File: src/rtl/ldpc_dvb_pkg.sv
// Shared LDPC DVB constants plus the decoder output-buffer entry and framing types.
package ldpc_dvb_pkg;

    localparam int unsigned LDPC_DVB_DAT_W   = 8;
    localparam int unsigned LDPC_DVB_TAG_W   = 8;
    localparam int unsigned LDPC_DVB_ERR_W   = 16;
    localparam int unsigned LDPC_DVB_NITER_W = 8;
    localparam int unsigned LDPC_DVB_STAT_W  = 32;

    // One buffered output word with its framing and decoder status.
    typedef struct packed {
        logic                        sop;
        logic                        eop;
        logic [LDPC_DVB_DAT_W-1:0]   dat;
        logic [LDPC_DVB_TAG_W-1:0]   tag;
        logic                        decfail;
        logic [LDPC_DVB_ERR_W-1:0]   err;
        logic [LDPC_DVB_NITER_W-1:0] niter;
    } obuf_entry_t;

    typedef enum logic {
        FRM_IDLE  = 1'b0,
        FRM_FRAME = 1'b1
    } obuf_frm_t;

endpackage

File: src/rtl/ldpc_dvb_dec_obuf_if.sv
// Upstream (credit request + word) and downstream (valid/ready) buses of the decoder output buffer.
interface ldpc_dvb_dec_obuf_if #(
    parameter int unsigned pDAT_W = 8,
    parameter int unsigned pTAG_W = 8,
    parameter int unsigned pERR_W = 16
);
    logic              ifull;
    logic              oreq;
    logic              isop;
    logic              ieop;
    logic              ival;
    logic [pDAT_W-1:0] idat;
    logic [pTAG_W-1:0] itag;
    logic              idecfail;
    logic [pERR_W-1:0] ierr;
    logic [7:0]        iNiter;

    logic              irdy;
    logic              osop;
    logic              oeop;
    logic              oval;
    logic [pDAT_W-1:0] odat;
    logic [pTAG_W-1:0] otag;
    logic              odecfail;
    logic [pERR_W-1:0] oerr;
    logic [7:0]        oNiter;

    modport slave (
        input  ifull, isop, ieop, ival, idat, itag, idecfail, ierr, iNiter, irdy,
        output oreq, osop, oeop, oval, odat, otag, odecfail, oerr, oNiter
    );

    modport master (
        output ifull, isop, ieop, ival, idat, itag, idecfail, ierr, iNiter, irdy,
        input  oreq, osop, oeop, oval, odat, otag, odecfail, oerr, oNiter
    );
endinterface

File: src/rtl/ldpc_dvb_dec_obuf_fifo.sv
// Show-ahead FIFO of obuf entries; head reads as zero while empty.
module ldpc_dvb_dec_obuf_fifo
    import ldpc_dvb_pkg::*;
#(
    parameter int unsigned pDEPTH_W = 4
) (
    input  logic        iclk,
    input  logic        ireset,
    input  logic        wr,
    input  obuf_entry_t wdat,
    input  logic        rd,
    output obuf_entry_t head,
    output logic        empty,
    output logic        full
);
    localparam int unsigned DEPTH = 2 ** pDEPTH_W;
    localparam int unsigned PTR_W = pDEPTH_W + 1;

    obuf_entry_t      mem [DEPTH];
    logic [PTR_W-1:0] wptr;
    logic [PTR_W-1:0] rptr;
    logic             pop_c;
    logic             push_c;

    assign empty  = (wptr == rptr);
    assign full   = (wptr[pDEPTH_W] != rptr[pDEPTH_W]) &&
                    (wptr[pDEPTH_W-1:0] == rptr[pDEPTH_W-1:0]);
    assign pop_c  = rd & ~empty;
    // A pop frees the slot this same edge, so a full FIFO still accepts a write alongside it.
    assign push_c = wr & (~full | pop_c);

    always_ff @(posedge iclk or negedge ireset) begin
        if (!ireset) begin
            wptr <= '0;
            rptr <= '0;
        end else begin
            if (push_c) wptr <= wptr + PTR_W'(1);
            if (pop_c)  rptr <= rptr + PTR_W'(1);
        end
    end

    always_ff @(posedge iclk) begin
        if (push_c) mem[wptr[pDEPTH_W-1:0]] <= wdat;
    end

    assign head = empty ? '0 : mem[rptr[pDEPTH_W-1:0]];
endmodule

File: src/rtl/ldpc_dvb_dec_obuf.sv
// LDPC DVB decoder output buffer: credit-based upstream pull, show-ahead FIFO, framing check.
// Define LDPC_DVB_DEC_OBUF_STAT_EN to build the delivered-frame / failed-frame counters.
module ldpc_dvb_dec_obuf
    import ldpc_dvb_pkg::*;
#(
    parameter int unsigned pDAT_W   = LDPC_DVB_DAT_W,
    parameter int unsigned pTAG_W   = LDPC_DVB_TAG_W,
    parameter int unsigned pERR_W   = LDPC_DVB_ERR_W,
    parameter int unsigned pDEPTH_W = 4,
    parameter int unsigned pSTAT_W  = LDPC_DVB_STAT_W
) (
    input  logic                iclk,
    input  logic                ireset,
    input  logic                iclkena,
    input  logic                iclr,
    ldpc_dvb_dec_obuf_if.slave  bus,
    output logic                oovf,
    output logic                oframe_err,
    output logic [pSTAT_W-1:0]  oframe_cnt,
    output logic [pSTAT_W-1:0]  ofail_cnt
);
    localparam int unsigned      CRD_W = pDEPTH_W + 1;
    localparam logic [CRD_W-1:0] DEPTH = CRD_W'(2 ** pDEPTH_W);

    obuf_entry_t      wr_entry;
    obuf_entry_t      head;
    logic             empty;
    logic             full;
    logic             wr_c;
    logic             pop_c;
    logic             req_c;
    logic             dec_c;
    logic             ovf_set_c;
    logic             ferr_set_c;
    logic [CRD_W-1:0] credit;
    obuf_frm_t        state;
    obuf_frm_t        state_nxt;

    always_comb begin
        wr_entry.sop     = bus.isop;
        wr_entry.eop     = bus.ieop;
        wr_entry.dat     = LDPC_DVB_DAT_W'(bus.idat);
        wr_entry.tag     = LDPC_DVB_TAG_W'(bus.itag);
        wr_entry.decfail = bus.idecfail;
        wr_entry.err     = LDPC_DVB_ERR_W'(bus.ierr);
        wr_entry.niter   = LDPC_DVB_NITER_W'(bus.iNiter);
    end

    assign wr_c      = bus.ival & iclkena;
    assign pop_c     = ~empty & bus.irdy & iclkena;
    assign ovf_set_c = wr_c & full & ~pop_c;
    // Gated by reset too so no request escapes while the credit count is being cleared.
    assign req_c     = bus.ifull & iclkena & ireset & (credit < DEPTH);
    // Words written after a reset carry no credit; keep the count from wrapping below zero.
    assign dec_c     = pop_c & (credit != '0);

    ldpc_dvb_dec_obuf_fifo #(.pDEPTH_W(pDEPTH_W)) u_fifo (
        .iclk   (iclk),
        .ireset (ireset),
        .wr     (wr_c),
        .wdat   (wr_entry),
        .rd     (pop_c),
        .head   (head),
        .empty  (empty),
        .full   (full)
    );

    assign bus.oreq     = req_c;
    assign bus.oval     = ~empty;
    assign bus.osop     = head.sop;
    assign bus.oeop     = head.eop;
    assign bus.odat     = pDAT_W'(head.dat);
    assign bus.otag     = pTAG_W'(head.tag);
    assign bus.odecfail = head.decfail;
    assign bus.oerr     = pERR_W'(head.err);
    assign bus.oNiter   = 8'(head.niter);

    // Credits = words stored + requests outstanding.
    always_ff @(posedge iclk or negedge ireset) begin
        if (!ireset) begin
            credit <= '0;
        end else if (req_c & ~dec_c) begin
            credit <= credit + CRD_W'(1);
        end else if (~req_c & dec_c) begin
            credit <= credit - CRD_W'(1);
        end
    end

    always_ff @(posedge iclk or negedge ireset) begin
        if (!ireset) state <= FRM_IDLE;
        else if (iclkena) state <= state_nxt;
    end

    always_comb begin
        state_nxt  = state;
        ferr_set_c = 1'b0;
        if (bus.ival) begin
            case (state)
                FRM_IDLE: begin
                    if (!bus.isop)      ferr_set_c = 1'b1;
                    else if (!bus.ieop) state_nxt  = FRM_FRAME;
                end
                FRM_FRAME: begin
                    if (bus.isop) ferr_set_c = 1'b1;
                    if (bus.ieop) state_nxt  = FRM_IDLE;
                end
                default: state_nxt = FRM_IDLE;
            endcase
        end
    end

    always_ff @(posedge iclk or negedge ireset) begin
        if (!ireset) begin
            oovf       <= 1'b0;
            oframe_err <= 1'b0;
        end else if (iclkena) begin
            if (iclr) begin
                oovf       <= 1'b0;
                oframe_err <= 1'b0;
            end else begin
                if (ovf_set_c)  oovf       <= 1'b1;
                if (ferr_set_c) oframe_err <= 1'b1;
            end
        end
    end

`ifdef LDPC_DVB_DEC_OBUF_STAT_EN
    always_ff @(posedge iclk or negedge ireset) begin
        if (!ireset) begin
            oframe_cnt <= '0;
            ofail_cnt  <= '0;
        end else if (iclkena) begin
            if (iclr) begin
                oframe_cnt <= '0;
                ofail_cnt  <= '0;
            end else if (pop_c & head.eop) begin
                oframe_cnt <= oframe_cnt + pSTAT_W'(1);
                if (head.decfail) ofail_cnt <= ofail_cnt + pSTAT_W'(1);
            end
        end
    end
`else
    assign oframe_cnt = '0;
    assign ofail_cnt  = '0;
`endif
endmodule
File: src/flat_wrapper.sv
// flat-port wrapper written by rule: the top's interface ports become plain ports
module ldpc_dvb_dec_obuf_flat import ldpc_dvb_pkg::*;
#(
    parameter int unsigned pDAT_W   = LDPC_DVB_DAT_W,
    parameter int unsigned pTAG_W   = LDPC_DVB_TAG_W,
    parameter int unsigned pERR_W   = LDPC_DVB_ERR_W,
    parameter int unsigned pDEPTH_W = 4,
    parameter int unsigned pSTAT_W  = LDPC_DVB_STAT_W
)
  (iclk, ireset, iclkena, iclr, oovf, oframe_err, oframe_cnt, ofail_cnt, bus_ifull, bus_isop, bus_ieop, bus_ival, bus_idat, bus_itag, bus_idecfail, bus_ierr, bus_iNiter, bus_irdy, bus_oreq, bus_osop, bus_oeop, bus_oval, bus_odat, bus_otag, bus_odecfail, bus_oerr, bus_oNiter);
  ldpc_dvb_dec_obuf_if #(.pDAT_W(pDAT_W), .pTAG_W(pTAG_W), .pERR_W(pERR_W)) bus_i ();
  input  logic iclk;
  input  logic ireset;
  input  logic iclkena;
  input  logic iclr;
  output logic oovf;
  output logic oframe_err;
  output logic [pSTAT_W-1:0] oframe_cnt;
  output logic [pSTAT_W-1:0] ofail_cnt;
  input wire logic [$bits(bus_i.ifull)-1:0] bus_ifull;
  input wire logic [$bits(bus_i.isop)-1:0] bus_isop;
  input wire logic [$bits(bus_i.ieop)-1:0] bus_ieop;
  input wire logic [$bits(bus_i.ival)-1:0] bus_ival;
  input wire logic [$bits(bus_i.idat)-1:0] bus_idat;
  input wire logic [$bits(bus_i.itag)-1:0] bus_itag;
  input wire logic [$bits(bus_i.idecfail)-1:0] bus_idecfail;
  input wire logic [$bits(bus_i.ierr)-1:0] bus_ierr;
  input wire logic [$bits(bus_i.iNiter)-1:0] bus_iNiter;
  input wire logic [$bits(bus_i.irdy)-1:0] bus_irdy;
  output wire logic [$bits(bus_i.oreq)-1:0] bus_oreq;
  output wire logic [$bits(bus_i.osop)-1:0] bus_osop;
  output wire logic [$bits(bus_i.oeop)-1:0] bus_oeop;
  output wire logic [$bits(bus_i.oval)-1:0] bus_oval;
  output wire logic [$bits(bus_i.odat)-1:0] bus_odat;
  output wire logic [$bits(bus_i.otag)-1:0] bus_otag;
  output wire logic [$bits(bus_i.odecfail)-1:0] bus_odecfail;
  output wire logic [$bits(bus_i.oerr)-1:0] bus_oerr;
  output wire logic [$bits(bus_i.oNiter)-1:0] bus_oNiter;
  assign bus_i.ifull = bus_ifull;
  assign bus_i.isop = bus_isop;
  assign bus_i.ieop = bus_ieop;
  assign bus_i.ival = bus_ival;
  assign bus_i.idat = bus_idat;
  assign bus_i.itag = bus_itag;
  assign bus_i.idecfail = bus_idecfail;
  assign bus_i.ierr = bus_ierr;
  assign bus_i.iNiter = bus_iNiter;
  assign bus_i.irdy = bus_irdy;
  assign bus_oreq = bus_i.oreq;
  assign bus_osop = bus_i.osop;
  assign bus_oeop = bus_i.oeop;
  assign bus_oval = bus_i.oval;
  assign bus_odat = bus_i.odat;
  assign bus_otag = bus_i.otag;
  assign bus_odecfail = bus_i.odecfail;
  assign bus_oerr = bus_i.oerr;
  assign bus_oNiter = bus_i.oNiter;
  ldpc_dvb_dec_obuf #(.pDAT_W(pDAT_W), .pTAG_W(pTAG_W), .pERR_W(pERR_W), .pDEPTH_W(pDEPTH_W), .pSTAT_W(pSTAT_W)) u_core (.iclk(iclk), .ireset(ireset), .iclkena(iclkena), .iclr(iclr), .bus(bus_i), .oovf(oovf), .oframe_err(oframe_err), .oframe_cnt(oframe_cnt), .ofail_cnt(ofail_cnt));
endmodule
File: config.mk
export PLATFORM = ihp-sg13g2
export DESIGN_NAME = ldpc_dvb_dec_obuf_flat
export DESIGN_NICKNAME = d
export VERILOG_FILES = /design/src/rtl/ldpc_dvb_pkg.sv /design/src/rtl/ldpc_dvb_dec_obuf_if.sv /design/src/rtl/ldpc_dvb_dec_obuf_fifo.sv /design/src/rtl/ldpc_dvb_dec_obuf.sv /design/src/flat_wrapper.sv
export SDC_FILE = /design/constraint.sdc
export NUM_CORES = 1
export LEC_CHECK = 0
export BUFFER_PORTS_ARGS = -buffer_cell sg13g2_buf_2
export CORE_MARGIN = 18
export CORE_UTILIZATION = 45
export DETAILED_ROUTE_END_ITERATION = 8
export PLACE_DENSITY = 0.75
export SLEW_MARGIN = 20
export SYNTH_ARGS = -nofsm -noshare
export SYNTH_HDL_FRONTEND = slang
export SYNTH_SLANG_ARGS = --single-unit
File: constraint.sdc
create_clock -name iclk -period 3.2 [get_ports iclk]
set_input_delay 0.16 -clock iclk [delete_from_list [all_inputs] [get_ports iclk]]
set_output_delay 0.16 -clock iclk [all_outputs]
set_load 0.02 [all_outputs]
Yosys cells after proc, flatten, opt, wreduce, memory -nomap -nowiden
Memory sizes are Yosys's and may differ from the RTL's.
Cells that the tools add are included.
{"block": "word_totals", "ff_bits": 18, "ram_bits": 688, "input_bits": 50, "output_inout_bits": 111, "wordCells": 59, "n_memories": 1}
{"name": "u_core.u_fifo.mem", "words": 16, "width": 43, "rd": 1, "rd_clocked_by_memory_dff": 0, "wr": 1, "line": "ldpc_dvb_dec_obuf_fifo.sv:19", "source": "obuf_entry_t mem [DEPTH];"}
{"block": "classes", "add_sub_neg": 4, "magnitude_cmp": 1, "n_eq_ne": 3, "mux": 16, "bitwise_logic": 20, "n_reduce_logical": 8}
{"operator": "$mux 43", "n": 1}
{"operator": "$add 5x1->5 const B", "n": 3}
{"operator": "$and 1x1->1", "n": 13}
{"operator": "$mux 1", "n": 11}
{"operator": "$mux 5", "n": 2}
{"operator": "$not 1->1", "n": 6}
{"operator": "$reduce_and 2->1", "n": 3}
{"operator": "$reduce_bool 2->1", "n": 3}
{"operator": "$eq 5x5->1", "n": 1}
{"operator": "$lt 5x5->1 const B", "n": 1}
{"operator": "$reduce_bool 5->1", "n": 1}
{"operator": "$sub 5x1->5 const B", "n": 1}
{"operator": "$eq 4x4->1", "n": 1}
{"operator": "$pmux 1 s2", "n": 2}
{"operator": "$logic_and 1x1->1", "n": 1}
{"operator": "$ne 1x1->1", "n": 1}
{"operator": "$or 1x1->1", "n": 1}

Logic depth before layout (Yosys ltp)
Gate-level depths: netlist of run 1.
{"block": "logic_depth", "ltp_word": 9, "depth_mapped": 10, "mapped_depth_nobuf": 6}

By module
From an unflattened synthesis of run 1, not the netlist that was laid out.
{"block": "unflattened", "hier_cells": 2163, "hier_area_um2": 60806.4}
{"module": "ldpc_dvb_dec_obuf_fifo", "n_inst": 1, "cells_per_inst": 2051, "area_per_inst_um2": 59525.6, "seq_area_each_um2": 34194.2}
{"module": "ldpc_dvb_dec_obuf", "n_inst": 1, "cells_per_inst": 112, "area_per_inst_um2": 1280.9, "seq_area_each_um2": 391.9}

Worst setup path after synthesis of run 1
No wires, ideal clock.
{"block": "synth_path", "path_kind": "reg-to-output", "from": "register u_core.u_fifo.rptr[0]", "to": "output port bus_odat[1]", "t_arrival_ps": 1157, "required_time_ps": 3040, "path_slack_ps": 1883, "path_stages_with_launch": 6, "n_path_buf": 2, "path_cell_list": "dfrbpq_1 -> buf_2 -> buf_1 -> mux4_1 -> a22oi_1 -> a21oi_1"}
{"block": "synth_between", "elab_chain_cells": 2, "word_cells_on_any_way": 3, "cone_classes": "1 x eq/ne; 1 x mux; 1 x memory"}
{"element": "start: declaration", "line": "ldpc_dvb_dec_obuf_fifo.sv:21", "source": "logic [PTR_W-1:0] rptr;"}
{"element": "start signal: assignment", "line": "ldpc_dvb_dec_obuf_fifo.sv:38", "source": "if (pop_c) rptr <= rptr + PTR_W'(1);"}
{"element": "$mem_v2 16x43 or $eq 5x5->1 (tied branches)"}
{"element": "$mux 43 (*)", "line": "ldpc_dvb_dec_obuf_fifo.sv:46", "source": "assign head = empty ? '0 : mem[rptr[pDEPTH_W-1:0]];"}
{"element": "end: declaration", "line": "flat_wrapper.sv:34", "source": "output wire logic [$bits(bus_i.odat)-1:0] bus_odat;"}
Every way passes the cells marked *; elsewhere a longest branch is shown, timed or not.

Worst setup path after layout of run 1
{"block": "layout_path", "from": "register u_core.u_fifo.rptr[0]", "to": "output port bus_oNiter[7]"}
{"block": "layout_between", "elab_chain_cells": 2, "word_cells_on_any_way": 3, "cone_classes": "1 x eq/ne; 1 x mux; 1 x memory"}
{"element": "$mem_v2 16x43 or $eq 5x5->1 (tied branches)"}
{"element": "$mux 43 (*)", "line": "ldpc_dvb_dec_obuf_fifo.sv:46"}
{"element": "end: declaration", "line": "flat_wrapper.sv:38", "source": "output wire logic [$bits(bus_i.oNiter)-1:0] bus_oNiter;"}
Marks and branches as above.

==> flow_summary_export.csv, run 1 <==
group,metric,value,unit
cells_and_area,most-common-layout-cells,"dfrbpq_1 (706), mux2_1 (688), tiehi (688)",
drt,drc_errors,0,
setup_path,worstPathRequired,3.04,ns
setup_path,crit_arrival,2.79,ns
pwr,peakVddDrop,7.74,mV
global_route,grt_antenna_before_repair,0,
flow_run,maxCapViolCount,0,
clocking,clkSlewWorstSetupHoldPaths,0.03,ns
setup_path,cp-end-kind,"primary output",
clocking,cts_sinks,706,
place,dpl_cell_area,64600,µm²
die,fp.dieArea,161000,µm²
drt,avgRoutedWirePerCell,37.2,µm
clocking,root_buffer,"buf_16",
sta,clock_skew,0.0135,ns
drt,wl_metal2,62.9,mm
status,violations,"fanout limit",
synth,seq_area_frac_synth,0.575,
sta,rsz0062_at_grt,"no",
pwr,total_leakage_power,4.41,µW
clocking,cts_tree,"built",
pwr,sw_frac_of_total,0.221,
global_route,grt_overflow_total,0,
synth,ys_ff_latch,706,
sta,finalHoldViolations,0,
pwr,power_density,508,nW/µm²
synth,avgSynthCellArea,28.5,µm²
cells_and_area,synthToLayoutAreaGrowth,16.8,%
cells_and_area,layout_commonest_cell,"dfrbpq_1",
global_route,grt_pass1_wl,168,mm
sta,post-route-period-util,0.921,
die,io_pins,161,
drt,viasPerCell,6.18,
sta,hold_ws,0.0544,ns
die,start_util,0.454,
status,status,"finished, violations left",
sta,worst_pin_slew,0.789,ns
die,core_area,133000,µm²
cells_and_area,n_fill_cell,6642,
clocking,clockBufferDepth,3,
sta,timing.slew.headroom,0.685,
die,die_x,402,µm
cells_and_area,fin_nets,3125,
clocking,cts_buffers,106,
drt,route.metal4.wl,2.39,mm
die,fp-row-count,96,
drt,route.vias.total,19000,
synth,yosys_most_used_dff,"dfrbpq_1",
setup_path,path_class,"reg2out",
cells_and_area,layout.cells.non_filler,3081,
place,routabilityCongestion,0.472,
sta,fmax,339,MHz
die,tap-cell-count,0,
pwr,power_switching,7870,µW
setup_path,cp-start-kind,"flop",
hold_path,hp-class,"in2reg",
drt,postRouteAntennaNets,0,
pwr,seqPwrFrac,0.526,
synth,netlist_instances,2112,
sta,slew_viol_final,0,
drt,first_iter_violations,963,
synth,synth.distinct_cells,37,
place,port_buffers,96,
drt,drt_pass1_iterations,5,
place,hpwl,84.2,mm
cells_and_area,ff_latch_area,34600,µm²
clocking,htree_levels,4,
place,dp_cells,2935,
cells_and_area,multi_input_area,21500,µm²
global_route,grt_pass1_vias,20800,
synth,synth_area,60200,µm²
global_route,grt_max_degree,17,
setup_path,crit_fanout,8,
cells_and_area,drive_above_1_share,0.0789,
synth,synth_warnings,1,
global_route,grt_usage,0.0906,
pwr,p_comb_frac,0.255,
drt,metal3_length,49.2,mm
cells_and_area,antenna_cells,0,
pwr,cellInternalPower,27800,µW
sta,setup_violations,0,
cells_and_area,finalInstanceArea,70300,µm²
pwr,clkPwrFrac,0.219,
sta,finalSetupTns,0,ns
sta,finalCriticalPeriod,2.95,ns
die,chipHeight,402,µm
drt,totalWireLength,115,mm
clocking,clkLatencyLatePin,0.35,ns
sta,drv_fanout,1,
-- layer usage --
layer	vias up	part of all wire	track usage
Metal5	-	0.00030	0
Metal4	4	0.021	0.00278
Metal3	304	0.43	0.142
Metal2	9080	0.55	0.225
Metal1	9658	-	-
-- kinds of logic after synthesis --
family / Yosys count / synth area share
muxes: 860 / 0.316
DFF: 706 / 0.575
buffers and inverters: 318 / 0.0684
AOI/OAI and AO/OA: 144 / 0.0246
and+or+nand+nor: 61 / 0.0107
xor gates and xnor gates: 21 / 0.00506
other: 2 / 0.000241
-- power by group through the flow --
stage,logic (µW),registers (µW),clock network (µW)
final,9100,18800,7810
after global routing,9710,19000,8150
after CTS,9150,18800,7840
after detailed placement,9040,18900,0
after global placement,8890,18700,0
after floorplan,7230,18200,0
-- worst max-delay path: stages, from the launching register on --
cell and delay (ns):
dfrbpq_1 0.26, buf_1 0.29, buf_1 0.40, buf_1 0.38
buf_1 0.41, mux4_1 0.32, a22oi_1 0.10, a21oi_1 0.13
buf_2 0.13
-- sequential cells by signal, summed over array words and instances, names as in the netlist --
register	flops
u_core.oovf	1
u_core.credit	5
u_core.oframe_err	1
u_core.u_fifo.rptr	5
u_core.state	1
u_core.u_fifo.mem	688
u_core.u_fifo.wptr	5
-- what timing repair did --
item                      in CTS  in global routing
setup buffers                  0                  0
hold buffers                  32                  0
gates resized for setup        0                  0
hold endpoints to repair      54                  0
-- path summary, 6_finish.rpt --
| kind | startpoint | endpoint | slack, ns | depth (start not counted) |
|---|---|---|---|---|
| max in group asynchronous | ireset | u_core.oovf | 2.82 | 2 |
| worst min register to register | u_core.u_fifo.rptr[4] | u_core.u_fifo.rptr[4] | 0.29 | 1 |
| worst min-delay path | bus_itag[7] | u_core.u_fifo.mem[4][32] | 0.05 | 2 |
| worst max register to register | u_core.u_fifo.rptr[2] | u_core.u_fifo.mem[11][21] | 0.75 | 8 |
| worst max-delay path | u_core.u_fifo.rptr[0] | bus_oNiter[7] | 0.25 | 8 |
| min in group asynchronous | ireset | u_core.u_fifo.wptr[3] | 0.08 | 1 |
-- through the flow --
stage	setup slack (ns)	utilization	total power, µW
floorplan	1.88	-	25400
global placement	0.651	0.487	27600
detailed placement	0.632	0.487	27900
CTS	0.205	0.530	35800
global route	0.0727	0.530	36900
finish	0.254	0.530	35700
-- final cells by class --
cell class,instances,share of cell area
Sequential cell,706,0.492
Multi-Input combinational cell,1086,0.305
Tie cell,752,0.0777
Clock buffer,114,0.0736
Timing Repair Buffer,419,0.0508
Inverter,4,0.000310
-- synthesized netlist by cell type, types with 2 or more instances --
| cell type | n | share of area |
|---|---|---|
| and3_2 | 5 | 0.0011 |
| xnor2_1 | 15 | 0.0036 |
| nor2b_1 | 7 | 0.0011 |
| and2_1 | 8 | 0.0012 |
| buf_8 | 46 | 0.018 |
| a21oi_2 | 2 | 0.00048 |
| nand3_1 | 3 | 0.00045 |
| and3_1 | 3 | 0.00063 |
| inv_1 | 4 | 0.00036 |
| buf_4 | 15 | 0.0036 |
| a21oi_1 | 50 | 0.0075 |
| nor4_2 | 4 | 0.0014 |
| mux4_1 | 172 | 0.11 |
| nor4_1 | 2 | 0.00036 |
| buf_16 | 24 | 0.018 |
| nor3_1 | 2 | 0.00030 |
| nand2_1 | 8 | 0.00096 |
| nor2_1 | 5 | 0.00060 |
| buf_2 | 24 | 0.0036 |
| mux2_1 | 688 | 0.21 |
| buf_1 | 205 | 0.025 |
| nand4_1 | 6 | 0.0011 |
| a22oi_1 | 89 | 0.016 |
| dfrbpq_1 | 706 | 0.57 |
| xor2_1 | 6 | 0.0014 |
| o21ai_1 | 2 | 0.00030 |
No activity file was read; power rests on OpenSTA's default activity.
==> run 2, diff against run 1 <==
CORE_UTILIZATION = 55   (was 45)
PLACE_DENSITY = 0.87   (was 0.75)
==> run 2 against run 1 <==
Against the previous run: the flow still finishes with violations (fanout limit); cell area shrank 0.13%; global-route usage up 1.9 points; non-clock buffer count decreased by 5; critical path depth did not move; first-iteration DRC count grew 1.0%.
==> flow_summary_export.csv, run 2 (synthesis results as in run 1) <==
group,metric,value,unit
status,status,"finished, violations left",
status,violations,"fanout limit",
cells_and_area,synthToLayoutAreaGrowth,16.6,%
setup_path,slowest_delay,0.41,ns
clocking,cts_buffers,106,
pwr,power_density,510,nW/µm²
clocking,clockBufferDepth,3,
flow_run,maxCapViolCount,0,
setup_path,worst_path_most_repeated_cell,"buf_1",
global_route,grt_use_metal3,0.172,
global_route,grt_max_degree,17,
sta,setup_violations,0,
sta,fmax,347,MHz
sta,finalHoldViolations,0,
drt,postRouteAntennaNets,0,
drt,drt_pass1_iterations,5,
setup_path,crit_arrival,2.72,ns
cells_and_area,layout.cells.non_filler,3076,
die,core_area,109000,µm²
sta,clock_skew,0.00875,ns
die,tap-cell-count,0,
pwr,power_switching,7970,µW
place,port_buffers,96,
cells_and_area,most-common-layout-cells,"dfrbpq_1 (706), mux2_1 (688), tiehi (688)",
clocking,clkLatencyLatePin,0.35,ns
sta,post-route-period-util,0.901,
setup_path,cp_slowest_cell,"buf_1",
setup_path,cp-start-kind,"flop",
pwr,seqPwrFrac,0.527,
setup_path,worstPathRequired,3.04,ns
pwr,p_comb_frac,0.255,
drt,avgRoutedWirePerCell,37.4,µm
clocking,htree_levels,4,
clocking,cts_tree,"built",
place,dp_cells,2934,
sta,drv_fanout,1,
setup_path,path_class,"reg2out",
global_route,grt_antenna_before_repair,0,
pwr,peakVddDrop,10.8,mV
die,fp.dieArea,135000,µm²
drt,route.vias.total,19700,
global_route,metal4_usage,0.00279,
setup_path,crit_fanout,8,
global_route,grt_usage,0.110,
pwr,cellInternalPower,27800,µW
setup_path,cp-end-kind,"primary output",
global_route,grt_overflow_total,0,
cells_and_area,layout_commonest_cell,"dfrbpq_1",
sta,worst_pin_slew,0.791,ns
place,dp_slack,0.709,ns
clocking,cts_resized,0,
setup_path,worstPathCellList,"buf_1 -> buf_1 -> buf_1 -> buf_1 -> mux4_1 -> a22oi_1 -> a21oi_1 -> buf_2",
drt,first_iter_violations,973,
global_route,grt_busiest_layer,"Metal2",
sta,rsz0062_at_grt,"no",
place,routabilityCongestion,0.480,
cells_and_area,fin_nets,3120,
global_route,grt_use_metal2,0.275,
pwr,clkPwrFrac,0.218,
die,start_util,0.554,
cells_and_area,largest_reg_flops,688,
pwr,total_leakage_power,2.98,µW
cells_and_area,antenna_cells,0,
global_route,grt_pass1_vias,21100,
sta,finalSetupTns,0,ns
hold_path,hp-class,"in2reg",
cells_and_area,drive_above_1_share,0.0777,
clocking,root_buffer,"buf_16",
sta,timing.slew.headroom,0.684,
die,io_pins,161,
setup_path,path_delay_family,"buffers and inverters",
sta,slew_viol_final,0,
setup_path,cp_num_buf_inv,5,
clocking,cts_sinks,706,
drt,viasPerCell,6.40,
drt,drc_errors,0,
die,fp-row-count,87,
die,die_x,367,µm
sta,finalCriticalPeriod,2.88,ns
place,hpwl,81.9,mm
global_route,grt_pass1_wl,171,mm
clocking,clkSlewWorstSetupHoldPaths,0.03,ns
die,chipHeight,367,µm
drt,totalWireLength,115,mm
pwr,sw_frac_of_total,0.223,
sta,timing.final.ws_setup,0.316,ns
## run 2: changes by cell type in the layout (fill, tap and decap cells not counted)
cell | previous run | this run
buf_1 | 271 | 274
buf_4 | 3 | 1
dlygate4sd3_1 | 32 | 28
buf_2 | 112 | 110
## run 2: worst paths after layout
check | from | to | slack, ns | cells after the start
worst min register to register | u_core.credit[3] | u_core.credit[3] | 0.29 | 1
worst max register to register | u_core.u_fifo.rptr[0] | u_core.u_fifo.mem[8][35] | 0.87 | 8
min in group asynchronous | ireset | u_core.credit[0] | 0.07 | 1
worst min-delay path | bus_idat[7] | u_core.u_fifo.mem[12][40] | 0.04 | 2
worst max-delay path | u_core.u_fifo.rptr[0] | bus_oerr[5] | 0.32 | 8
max in group asynchronous | ireset | u_core.u_fifo.rptr[1] | 2.71 | 3
## run 2: stage by stage
step | total power [µW] | area (µm²) | hold slack (ns) | util
6_report | 35800 | 70200 | 0.0401 | 0.646
5_1_grt | 36900 | 70200 | 0.00292 | 0.646
4_1_cts | 35700 | 70200 | 0.00204 | 0.646
3_5_place_dp | 27900 | 64600 | 0.286 | 0.594
3_3_place_gp | 27500 | 64600 | 0.277 | 0.594
2_1_floorplan | 25400 | 65600 | 0.232 | -
## run 2: power by group through the flow
stage	logic, µW	registers [µW]	clock network [µW]
floorplan	7230	18200	0
global placement	8780	18700	0
detailed placement	8980	18900	0
CTS	9130	18800	7780
global route	9710	19100	8100
finish	9140	18800	7790
## run 2: routing by layer
metal   vias to the layer above  wire (µm)
Metal1                     9651          -
Metal2                     9536      62100
Metal3                      489      49600
Metal4                        2       3220
Metal5                        -          4
## run 2: area by class of cell
cell class	count	area (µm²)
fillers	4495	38400
flip-flops and latches	706	34600
multi-input cells	1086	21500
tie cells	752	5460
clock buffers	114	5170
repair buffers	414	3480
inverters	4	21.8
## run 2: worst register-to-register path, stage delays in order, from the launching register on
cell and delay, ns:
dfrbpq_1 0.34, xor2_1 0.20, nor4_2 0.10, a21oi_2 0.14, buf_1 0.18, and3_2 0.32
buf_1 0.39, buf_1 0.33, mux2_1 0.22
## run 2: repair_timing
item / CTS / global route
hold buffers: 27 / 1
setup buffers: 0 / 0
endpoints found under the hold margin: 42 / 1
